$ cat src/rtl/aes_usb_pkg.sv
// Shared types and constants for the AES <-> USB byte datapath.
package aes_usb_pkg;

  typedef enum logic [1:0] {IDLE, SEND, DONE} insert_state_t;

  localparam int BYTE_W = 8;

endpackage

$ cat src/rtl/insert_fifo.sv
// Block-to-byte serializer: takes one AES block from the core and pushes it
// into the output byte FIFO one byte per cycle, byte 0 (LSBs) first, holding
// whenever the FIFO reports full.
module insert_fifo
  import aes_usb_pkg::*;
#(
  parameter int BLOCK_BYTES = 16
) (
  input  logic                        clk,
  input  logic                        n_rst,
  input  logic                        load,
  input  logic [BYTE_W*BLOCK_BYTES-1:0] block_in,
  input  logic                        full,
  output logic                        ready,
  output logic                        push,
  output logic [BYTE_W-1:0]           data_out,
  output logic                        done
);

  localparam int BLOCK_W = BYTE_W * BLOCK_BYTES;
  localparam int CNT_W   = (BLOCK_BYTES > 1) ? $clog2(BLOCK_BYTES) : 1;
  localparam logic [CNT_W-1:0] CNT_LAST = CNT_W'(BLOCK_BYTES - 1);

  insert_state_t      state, state_next;
  logic [BLOCK_W-1:0] shreg, shreg_next;
  logic [CNT_W-1:0]   cnt, cnt_next;

  // State register plus the shift register and byte counter it steers.
  always_ff @(posedge clk or negedge n_rst) begin
    if (!n_rst) begin
      state <= IDLE;
      shreg <= '0;
      cnt   <= '0;
    end else begin
      state <= state_next;
      shreg <= shreg_next;
      cnt   <= cnt_next;
    end
  end

  // Next-state and datapath update; a full FIFO freezes everything in SEND.
  always_comb begin
    state_next = state;
    shreg_next = shreg;
    cnt_next   = cnt;
    case (state)
      IDLE: begin
        if (load) begin
          shreg_next = block_in;
          cnt_next   = '0;
          state_next = SEND;
        end
      end
      SEND: begin
        if (!full) begin
          shreg_next = shreg >> BYTE_W;
          if (cnt == CNT_LAST) begin
            cnt_next   = '0;
            state_next = DONE;
          end else begin
            cnt_next = cnt + CNT_W'(1);
          end
        end
      end
      DONE: begin
        state_next = IDLE;
      end
      default: begin
        state_next = IDLE;
      end
    endcase
  end

  // Output decode; push is Mealy on full so a stalled cycle never writes.
  always_comb begin
    ready    = 1'b0;
    push     = 1'b0;
    done     = 1'b0;
    data_out = shreg[BYTE_W-1:0];
    case (state)
      IDLE:    ready = 1'b1;
      SEND:    push  = ~full;
      DONE:    done  = 1'b1;
      default: ready = 1'b0;
    endcase
  end

endmodule

$ cat config.mk
export PLATFORM = ihp-sg13g2
export DESIGN_NAME = insert_fifo
export DESIGN_NICKNAME = d
export VERILOG_FILES = /design/src/rtl/aes_usb_pkg.sv /design/src/rtl/insert_fifo.sv
export SDC_FILE = /design/constraint.sdc
export NUM_CORES = 1
export LEC_CHECK = 0
export ABC_AREA = 1
export BUFFER_PORTS_ARGS = -buffer_cell sg13g2_buf_4
export CAP_MARGIN = 10
export CORE_ASPECT_RATIO = 1.5
export CORE_MARGIN = 25
export CORE_UTILIZATION = 56
export DETAILED_ROUTE_END_ITERATION = 10
export PLACE_DENSITY = 0.93
export SETUP_SLACK_MARGIN = 0.5
export SKIP_CTS_REPAIR_TIMING = 1
export SLEW_MARGIN = 30
export SYNTH_ARGS = -nofsm -noshare
export SYNTH_HDL_FRONTEND = slang
export SYNTH_SLANG_ARGS = --single-unit
$ cat constraint.sdc
create_clock -name clk -period 1.2 [get_ports clk]
set_input_delay 0.06 -clock clk [delete_from_list [all_inputs] [get_ports clk]]
set_output_delay 0.06 -clock clk [all_outputs]
set_load 0.05 [all_outputs]
* Word level (Yosys, flattened, before mapping)
Cells that the tools add are included.
** Word-level totals
- Flip-flop bits (word level) :: 134
** Cells by class
- Equality and inequality tests :: 6
- $add $sub $neg :: 1
- Multiplexer cells :: 14
- Bitwise operators :: 1
- Reduce and logical (&&, ||, !) cells :: 4
** Operators by type and width (number)
- 128-bit 2-to-1 mux :: 2
- 128-bit case mux with 2 select lines :: 1
- 4-bit 2-to-1 mux :: 3
- 4-bit case mux with 2 select lines :: 1
- 2-bit 2-to-1 mux :: 3
- 2-bit != test (second input constant) :: 3
- 3-bit AND reduction :: 2
- 4-bit by 1-bit adder with 4-bit output (second input constant) :: 1
- 4-bit equality test (second input constant) :: 1
- 2-bit case mux with 2 select lines :: 1
- 1-bit 2-to-1 mux :: 3
- 2-bit by 1-bit equality test with 1-bit output (second input constant) :: 1
- 2-bit equality test (second input constant) :: 1
- 2-bit zero test :: 1
- 2-bit nonzero test :: 1
- 1-bit NOT :: 1

* Depth between registers and ports, before layout
Gate-level depths: netlist of run 1.
- Depth after elaboration :: 4
- Depth in mapped cells :: 10
- Depth with buffers taken out :: 7

* Worst setup path after synthesis of run 1
Ideal clock, no wire load.
- Kind :: reg-to-reg
- Start :: reg state[0]
- End :: reg shreg[41]
- Buffers on the path :: 3
- Cell stages (with the launch flop) :: 9
- Path slack :: 103 ps
- Required time :: 1080 ps
- Setup time :: 120 ps
- Clock period less this slack :: 1097 ps
- Data arrival time :: 977 ps
- Path through :: dfrbpq_1 -> nor2_2 -> nand2_2 -> nand2_2 -> buf_16 -> buf_16 -> buf_16 -> nor2_2 -> a21oi_2
** On the way
- Word-level cells in the longest chain between the ends :: 3
** Ends and longest elaborated chain
- start: declaration :: RTL line insert_fifo.sv:24 : insert_state_t state, state_next;
- start signal: assignment :: RTL line insert_fifo.sv:35 : state <= state_next;
- 2-bit by 1-bit equality test with 1-bit output or 2-bit zero test (tied branches) :: RTL line insert_fifo.sv:46 : case (state)
- 2-bit != test (no line) or 2-bit nonzero test (tied branches)
- 3-bit AND reduction (no line)
- end signal: assignment :: RTL line insert_fifo.sv:36 : shreg <= shreg_next;
- end: declaration :: RTL line insert_fifo.sv:25 : logic [BLOCK_W-1:0] shreg, shreg_next;
Several ways; a longest one is shown, not always the timed one.
A chain may end at the register's enable or synchronous reset.

* Worst setup path after layout of run 1
- Start :: reg state[0]
- End :: reg shreg[28]
The elaborated chain is that of the path after synthesis.

==> results of run 1 <==
## worst min path at each step
stage	slack (ps)	end	from
2_1_floorplan	160	cnt[0]	n_rst
3_3_place_gp	230	shreg[123]	block_in[123]
3_5_place_dp	230	shreg[125]	block_in[125]
4_1_cts	-160	shreg[125]	block_in[125]
5_1_grt	-20	shreg[29]	block_in[29]
6_report	-20	shreg[106]	block_in[106]
## where the power goes
part           internal [uW]  switching, uW
clock                   3970           1930
combinational           6130           6240
sequential              8880           1130
total                  19000           9300
## logic make-up (layout without fill, tap and decap cells)
logic type	after synthesis	after routing	share of synthesized area (%)
compound gates	255	255	20.54
buf+inv	77	484	9.598
flops	134	134	51.07
simple gates	272	272	18.80
## routing by layer
metal	global-route usage, %	vias to the layer above	wire length [um]
Metal3	12.99	604	15680
Metal4	0	6	5470
Metal5	0	-	19
Metal2	25.77	3915	22990
Metal1	-	3376	-
## state kept, by name (all words and copies together), names as in the netlist
register	count
cnt	4
shreg	128
state	2
## critical path, stage by stage (launching register included)
cell,delay [ps]
dfrbpq_2,220
inv_2,40
nor2_2,70
nand2_2,100
nand2_2,80
buf_8,120
buf_16,100
buf_2,100
nor2_1,60
a21oi_1,100
## placed cells by master (no fill, tap or decap)
| cell | n |
|---|---|
| o21ai_1 | 131 |
| nor2_1 | 33 |
| nor3_1 | 1 |
| nor2b_1 | 1 |
| buf_16 | 41 |
| buf_4 | 141 |
| nor2_2 | 97 |
| nand2_1 | 24 |
| buf_2 | 27 |
| buf_8 | 84 |
| dfrbpq_1 | 124 |
| nand2_2 | 4 |
| a21oi_1 | 32 |
| buf_1 | 56 |
| inv_2 | 4 |
| nand2b_1 | 112 |
| inv_1 | 16 |
| a21oi_2 | 92 |
| dlygate4sd3_1 | 115 |
| dfrbpq_2 | 10 |
## final cells by class
class	count	area share, %
Clock buffer	49	7.345
Clock inverter	6	0.1595
Inverter	14	0.4076
Multi-Input combinational cell	527	26.18
Sequential cell	134	32.15
Timing Repair Buffer	415	33.76
## through the flow
step	std cells	setup WS, ps
floorplan	738	130.2
global placement	948	154.2
detailed placement	950	2.452
CTS	1005	-6.685
global route	1145	26.83
finish	1145	82.92
==> impl_metrics.yaml, run 1 <==
clocking:
  cts_buffers: 49
  cts_tree: "done"
  clockRootBuffer: "buf_8"
  clk_latency_ps: 380
  cts_htree_levels: 5
  cts_sinks: 134
  clk_transition_reported_paths_ps: 30
  clockBufferDepth: 3
synthesis:
  synth_cell_types: 18
  yosysTopAreaCellShare_pct: 51.07
  synth_ff_type: "dfrbpq_1"
  yosysTopAreaCell: "dfrbpq_1"
  yosys.cell_count.top_type: "dfrbpq_1"
  ys_seq_area_share_pct: 51.07
  synthCells: 738
  yosys-top-cells-area: "dfrbpq_1 51%, o21ai_1 9.2%, nand2b_1 7.9%, a21oi_2 6.8%, nor2_2 5.3%"
  syn_avg_cell_area_um2: 17.42
  yosys_warnings: 1
  ys_ff_latch: 134
  syn_area_um2: 12860
  synth_common_cells: "134 x dfrbpq_1, 131 x o21ai_1, 112 x nand2b_1"
  synth_nets: 870
critical_path:
  startpoint: "state[0]"
  r2r_end: "shreg[28]"
  cp-endpoint: "shreg[28]"
  arrival_ps: 1350
  r2r_slack_ps: 80
  startpoint_type: "flip-flop"
  cp_max_fo: 8
  r2r_cells: 9
  worstReg2RegStart: "state[0]"
  end_kind: "flip-flop"
  critPathKind: "reg -> reg"
  cp_data_required_time_ps: 1430
placement:
  placedInstanceArea_um2: 15040
  portBuffers: 142
  gp_routability_congestion: 0.5359
  dpl.hpwl_um: 20770
sta:
  fmax_ghz: 0.8952
  worstMarginPinSlew_ps: 290.5
  period_needed_ps: 1117
  fin_crit_sh_pct: 93.09
  relSlewSlack_pct: 88.41
  fanout_violations: 1
  finalSetupViolCount: 0
  fin_skew_ps: 18.95
  rsz0062_at_grt: "true"
  finalSetupTns_ps: 0
  whs_ps: -15.44
  slew_viol_final: 0
  finalHoldViolations: 4
final_layout:
  nets: 1273
  drive_gt1_share_pct: 43.67
  final_core_util_pct: 91.85
  fillers: 455
  area_growth_pct: 59.29
  antenna_cells: 0
  post-route-cell-area_um2: 20480
  seq_area_um2: 6583
  multi_input_area_um2: 5362
route:
  drtIter0Drc: 777
  route.detailed.drc: 0
  drt_wl_total_um: 44160
  num_vias: 7901
  vias_per_cell: 6.900
  ant_nets: 0
  drt_pass1_iterations: 5
  routedWlPerCell_um: 38.57
die:
  chipWidth_um: 173.7
  die_h_um: 235.6
  die-area_um2: 40920
  rows: 48
  core_area_um2: 22300
  ios: 143
  start_util_pct: 57.66
  n_tap_cell: 0
power_and_ir_drop:
  cellPowerDensity_nw_per_um2: 1381
  vdd_drop_max_v: 0.04585
  power.total_uw: 28280
  p_leak_uw: 0.4186
outcome:
  violations: "hold timing, fanout limit"
  outcome: "finished with violations"
min_path:
  hold_depth: 4
  hold_path_class: "in -> reg"
global_routing:
  grt_pass1_wl_um: 43440
  antenna_found_initial: 0
  grt_use_total_pct: 9.305
  grt_pass1_vias: 6244
  overflow: 0
  grt_max_degree: 17
run:
  max_cap_viol_count: 0
Note: power is estimated with default switching activity, not from simulation.
==> run 2, diff against run 1 <==
--- a/config.mk
+++ b/config.mk
@@ -6,5 +6,4 @@
 export NUM_CORES = 1
 export LEC_CHECK = 0
-export ABC_AREA = 1
 export BUFFER_PORTS_ARGS = -buffer_cell sg13g2_buf_4
 export CAP_MARGIN = 10
@@ -13,4 +12,5 @@
 export CORE_UTILIZATION = 56
 export DETAILED_ROUTE_END_ITERATION = 10
+export HOLD_SLACK_MARGIN = 0.15
 export PLACE_DENSITY = 0.93
 export SETUP_SLACK_MARGIN = 0.5
==> constraint.sdc (replaced) <==
create_clock -name clk -period 1.2 [get_ports clk]
set_input_delay 0.12 -clock clk [delete_from_list [all_inputs] [get_ports clk]]
set_output_delay 0.12 -clock clk [all_outputs]
set_load 0.05 [all_outputs]
==> run 2 against run 1 <==
The run ends with fanout limit unresolved. Critical endpoint is now shreg[36]. Non-clock buffer count down 12. Largest power group is now sequential cells. First-iteration DRC count shrank 36%. Critical path depth decreased by 2. Sequential power decreased by 6%. Die area decreased by 1.6%. Sequential cell count stayed put. Hold slack improved by 55 ps. Largest cell class unchanged. Clock-buffer cell count unchanged. Clock power decreased by 2%. Wire length decreased by 12%. Sequential share of layout area rose by 0.59 points. Synthesized cell count decreased by 36%.
==> impl_metrics.yaml, run 2 <==
sta:
  rsz0062_at_grt: "true"
  finalHoldViolations: 0
  whs_ps: 39.65
  period_needed_ps: 1167
  fin_skew_ps: 6.927
  worstMarginPinSlew_ps: 278.6
  fin_crit_sh_pct: 97.23
  fmax_ghz: 0.8570
  slew_viol_final: 0
  fanout_violations: 1
  relSlewSlack_pct: 88.89
  finalSetupViolCount: 0
final_layout:
  final_cell_mix: "242 x mux2_1, 134 x buf_4, 133 x dlygate4sd3_1, 124 x dfrbpq_1, 77 x buf_8"
  layoutNonFillerInstCount: 891
  antenna_cells: 0
  regMostFlops: "shreg"
  area_growth_pct: 59.71
  final_common_cell: "mux2_1"
  reg_top3: "shreg x128, cnt x4, state x2"
  nets: 1019
  fillers: 405
  drive_gt1_share_pct: 32.88
  largest_register_ff_count: 128
critical_path:
  cp_data_required_time_ps: 1440
  r2r_slack_ps: 30
  startpoint_type: "flip-flop"
  worstReg2RegStart: "state[0]"
  r2r_end: "shreg[36]"
  end_kind: "flip-flop"
  cp_max_fo: 8
  critPathKind: "reg -> reg"
  arrival_ps: 1400
  r2r_cells: 7
synthesis:
  synth_cell_types: 22
  syn_area_um2: 12590
  yosysTopAreaCell: "dfrbpq_1"
  synthCells: 473
  yosys_warnings: 1
  yosys-top-cells-area: "dfrbpq_1 52%, mux2_1 35%, buf_16 6.8%, buf_8 0.94%, o21ai_1 0.79%"
  synth_nets: 605
  synth_common_cells: "242 x mux2_1, 134 x dfrbpq_1, 19 x buf_16"
  yosys.cell_count.top_type: "mux2_1"
  yosysTopAreaCellShare_pct: 52.15
  ys_seq_area_share_pct: 52.15
  synth_ff_type: "dfrbpq_1"
  syn_avg_cell_area_um2: 26.61
  ys_ff_latch: 134
min_path:
  hp-start: "full"
  holdPathEnd: "cnt[0]"
  hold_depth: 3
  hold_path_class: "in -> reg"
global_routing:
  grt_pass1_vias: 4991
  overflow: 0
  grt_max_degree: 17
  antenna_found_initial: 0
  grt_pass1_wl_um: 38660
  grt_use_total_pct: 8.734
route:
  vias_per_cell: 6.678
  drt_wl_total_um: 38640
  metal3_length_um: 12850
  metal4_length_um: 3131
  route.detailed.drc: 0
  ant_nets: 0
  drtIter0Drc: 500
  num_vias: 5950
  drt_pass1_iterations: 5
  routedWlPerCell_um: 43.37
  metal2_length_um: 22640
clocking:
  clockBufferDepth: 3
  cts_buffers: 49
  clk_latency_ps: 370
  cts_htree_levels: 5
  cts_tree: "done"
  cts_sinks: 134
  clk_transition_reported_paths_ps: 30
  clockRootBuffer: "buf_8"
placement:
  portBuffers: 142
  dpl.hpwl_um: 19900
  dp.cells: 657
  gp_routability_congestion: 0.5309
outcome:
  outcome: "finished with violations"
  violations: "fanout limit"
run:
  max_cap_viol_count: 0
power_and_ir_drop:
  pwr-share-seq_pct: 39.3
  p_int_uw: 18150
  switching_share_pct: 23.75
  p_comb_share_pct: 36.3
  vdd_drop_max_v: 0.02364
  p_sw_uw: 5655
  p_leak_uw: 0.4347
  clockPowerShare_pct: 24.3
  cellPowerDensity_nw_per_um2: 1184
die:
  core_area_um2: 22120
  n_tap_cell: 0
  ios: 143
  rows: 48
  die_h_um: 233.6
  chipWidth_um: 172.4
  die-area_um2: 40280
  start_util_pct: 56.91
-- run 2: changes by cell type after synthesis, sizes merged, moves of 2 or more --
cell / delta
nand3: +9
inv: -2
nor2b: +2
mux2: +242
buf: -23
o21ai: -120
nor2: -127
nand2: -27
nand2b: -107
a21oi: -116
-- run 2: worst max path at each step --
stage,startpoint,end,slack (ps),depth (start not counted)
2_1_floorplan,state[0],shreg[0],220,6
3_3_place_gp,state[0],shreg[47],110,6
3_5_place_dp,state[0],shreg[38],30,6
4_1_cts,state[0],ready,-250,4
5_1_grt,state[1],shreg[55],-10,7
6_report,state[0],shreg[36],30,7
-- run 2: cells by family (layout without fill, tap and decap cells) --
| logic type | count (synthesis) | after routing | synth area share [%] |
|---|---|---|---|
| AOI/OAI and AO/OA | 19 | 19 | 1.413 |
| buffers and inverters | 52 | 470 | 9.585 |
| DFF | 134 | 134 | 52.15 |
| muxes | 242 | 242 | 34.88 |
| and+or+nand+nor | 26 | 26 | 1.975 |
-- run 2: stage by stage --
stage          power [uW]  util, %  area (um2)  TNS [ps]  worst slack, ps
2_1_floorplan       14110        -       12640         0            220.5
3_3_place_gp        14510    64.75       14320         0            111.0
3_5_place_dp        14790    64.81       14340         0            29.73
4_1_cts             20480    71.76       15870    -358.8           -253.2
5_1_grt             24450    90.89       20110    -9.604           -9.604
6_report            23810    90.89       20110         0            33.20
-- run 2: final cells by class --
type | instances | area (um2) | area share, %
clock buffers | 49 | 1504 | 7.481
clock inverters | 6 | 32.66 | 0.1624
inverters | 12 | 65.32 | 0.3249
multi-input cells | 287 | 4855 | 24.15
flip-flops and latches | 134 | 6583 | 32.74
repair buffers | 403 | 7065 | 35.14
-- run 2: routing by layer --
layer / up-vias / share of wire, % / global-route usage [%]
Metal5: - / 0.054 / 0
Metal4: 4 / 8.1 / 0.3746
Metal3: 304 / 33 / 12.06
Metal2: 3002 / 59 / 23.72
Metal1: 2640 / - / -
-- run 2: power by group through the flow --
stage          clock network (uW)  registers (uW)  logic, uW
6_report                     5790            9360       8650
5_1_grt                      5990            9460       9000
4_1_cts                      5600            9180       5700
3_5_place_dp                    0            9200       5580
3_3_place_gp                    0            9120       5390
2_1_floorplan                   0            8890       5220
-- run 2: worst max-delay path, stage by stage (launching register included) --
cell	delay [ps]
dfrbpq_2	220
nand2b_2	150
a21oi_2	130
buf_8	130
buf_8	90
buf_16	70
buf_16	70
mux2_1	170
==> run 3, diff against run 2 <==
--- a/config.mk
+++ b/config.mk
@@ -6,4 +6,5 @@
 export NUM_CORES = 1
 export LEC_CHECK = 0
+export ABC_AREA = 1
 export BUFFER_PORTS_ARGS = -buffer_cell sg13g2_buf_4
 export CAP_MARGIN = 10
@@ -13,4 +14,5 @@
 export DETAILED_ROUTE_END_ITERATION = 10
 export HOLD_SLACK_MARGIN = 0.15
+export MAX_ROUTING_LAYER = Metal4
 export PLACE_DENSITY = 0.93
 export SETUP_SLACK_MARGIN = 0.5
==> constraint.sdc (replaced) <==
create_clock -name clk -period 1.2 [get_ports clk]
set_input_delay 0.06 -clock clk [delete_from_list [all_inputs] [get_ports clk]]
set_output_delay 0.06 -clock clk [all_outputs]
set_load 0.05 [all_outputs]
==> run 3 against run 2 <==
The flow still finishes with violations (fanout limit). Clock-buffer cell count is the same. Critical path depth unchanged. Register-to-register slack better by 60 ps. Clock power up 1%. Utilization fell by 0.24 points. Largest power group is now combinational logic. Highest routed layer is now Metal4.
==> impl_metrics.yaml, run 3 (same netlist as run 1, synthesis figures left out) <==
route:
  vias_per_cell: 6.683
  num_vias: 7759
  routedWlPerCell_um: 36.48
  ant_nets: 0
  metal2_length_um: 22830
  drt_wl_total_um: 42350
  drt_pass1_iterations: 5
  drtIter0Drc: 762
  metal3_length_um: 14740
  metal4_length_um: 4781
  route.detailed.drc: 0
  routed.top_layer: "Metal4"
die:
  die-area_um2: 40920
  ios: 143
  start_util_pct: 57.66
  core_area_um2: 22300
  rows: 48
  chipWidth_um: 173.7
  die_h_um: 235.6
  n_tap_cell: 0
critical_path:
  r2r_slack_ps: 100
  r2r_end: "shreg[11]"
  cp_data_required_time_ps: 1430
  arrival_ps: 1330
  startpoint_type: "flip-flop"
  cp_max_fo: 8
  critPathKind: "reg -> reg"
  end_kind: "flip-flop"
  worstReg2RegStart: "state[1]"
  r2r_cells: 7
sta:
  fin_skew_ps: 10.56
  relSlewSlack_pct: 89.54
  setup_ws_ps: 97.81
  fmax_ghz: 0.9073
  fanout_violations: 1
  finalSetupViolCount: 0
  period_needed_ps: 1102
  finalHoldViolations: 0
  slew_viol_final: 0
  rsz0062_at_grt: "true"
  worstMarginPinSlew_ps: 262.4
  fin_crit_sh_pct: 91.85
clocking:
  cts_tree: "done"
  clk_latency_ps: 370
  cts_htree_levels: 5
  cts_sinks: 134
  clockBufferDepth: 3
  cts_buffers: 49
  clk_transition_reported_paths_ps: 30
  clockRootBuffer: "buf_8"
power_and_ir_drop:
  vdd_drop_max_v: 0.02211
  p_leak_uw: 0.4284
  power.total_uw: 27190
  cellPowerDensity_nw_per_um2: 1345
global_routing:
  grt_pass1_vias: 6278
  overflow: 0
  grt_use_total_pct: 12.94
  grt_pass1_wl_um: 43670
  grt_max_degree: 17
  antenna_found_initial: 0
placement:
  place_worst_setup_slack_ps: 2.452
  dpl.hpwl_um: 20770
  portBuffers: 142
  gp_routability_congestion: 0.6679
final_layout:
  largest_register_ff_count: 128
  regMostFlops: "shreg"
  seq_area_um2: 6581
  final_common_cell: "buf_4"
  drive_gt1_share_pct: 37.98
  multi_input_area_um2: 5100
  antenna_cells: 0
  reg_top3: "shreg x128, cnt x4, state x2"
  area_growth_pct: 57.22
  fillers: 482
  nets: 1289
  final_core_util_pct: 90.65
  final_cell_mix: "141 x buf_4, 136 x dlygate4sd3_1, 131 x o21ai_1, 125 x dfrbpq_1, 112 x nand2b_1"
run:
  max_cap_viol_count: 0
outcome:
  outcome: "finished with violations"
  violations: "fanout limit"
min_path:
  hold_path_class: "in -> async"
[run 3: cell count changes in the layout (fill, tap and decap cells not counted), moves of 24 or more]
| cell | change |
|---|---|
| o21ai_1 | +120 |
| nor2_1 | +65 |
| mux2_1 | -242 |
| nand2b_1 | +110 |
| a21oi_1 | +53 |
| nand2_1 | +24 |
| nor2_2 | +62 |
| a21oi_2 | +63 |
[run 3: layout make-up]
| cell class | instances | area share (%) |
|---|---|---|
| Multi-Input combinational cell | 527 | 25.24 |
| Inverter | 14 | 0.4130 |
| Clock inverter | 6 | 0.1616 |
| Sequential cell | 134 | 32.56 |
| Timing Repair Buffer | 431 | 34.19 |
| Clock buffer | 49 | 7.442 |
[run 3: power breakdown]
part / switching, uW / internal (uW) / total, uW
logic: 5820 / 5580 / 11400
registers: 1060 / 8880 / 9940
clock network: 1890 / 3970 / 5850
total: 8770 / 18400 / 27200
[run 3: metrics by stage]
stage                     hold WS, ps  cells  setup TNS (ps)  area (um2)
after floorplan                 157.0    738               0       12890
after global placement          227.8    948               0       15020
after detailed placement        227.7    950               0       15040
after CTS                      -159.6   1005          -8.446       16570
after global routing            158.9   1161               0       20210
final                           151.9   1161               0       20210
[run 3: worst max-delay path, cell delays in order (launching register included)]
cell and delay, ps:
dfrbpq_2 200, inv_2 50, nand2_2 70, buf_8 110, buf_4 100, buf_1 120, o21ai_1 160, a21oi_1 150
[run 3: worst max path at each step]
stage / cells past startpoint / start / to / slack (ps)
floorplan: 8 / state[0] / shreg[41] / 130
CTS: 9 / state[1] / shreg[61] / -7
detailed placement: 9 / state[1] / shreg[61] / 2
finish: 7 / state[1] / shreg[11] / 100
global placement: 9 / state[0] / shreg[30] / 150
global route: 8 / state[1] / shreg[40] / 10
[run 3: metal layers]
layer	up-vias	GRT usage (%)
Metal5	-	-
Metal1	3407	-
Metal3	578	12.92
Metal4	0	0
Metal2	3774	25.92
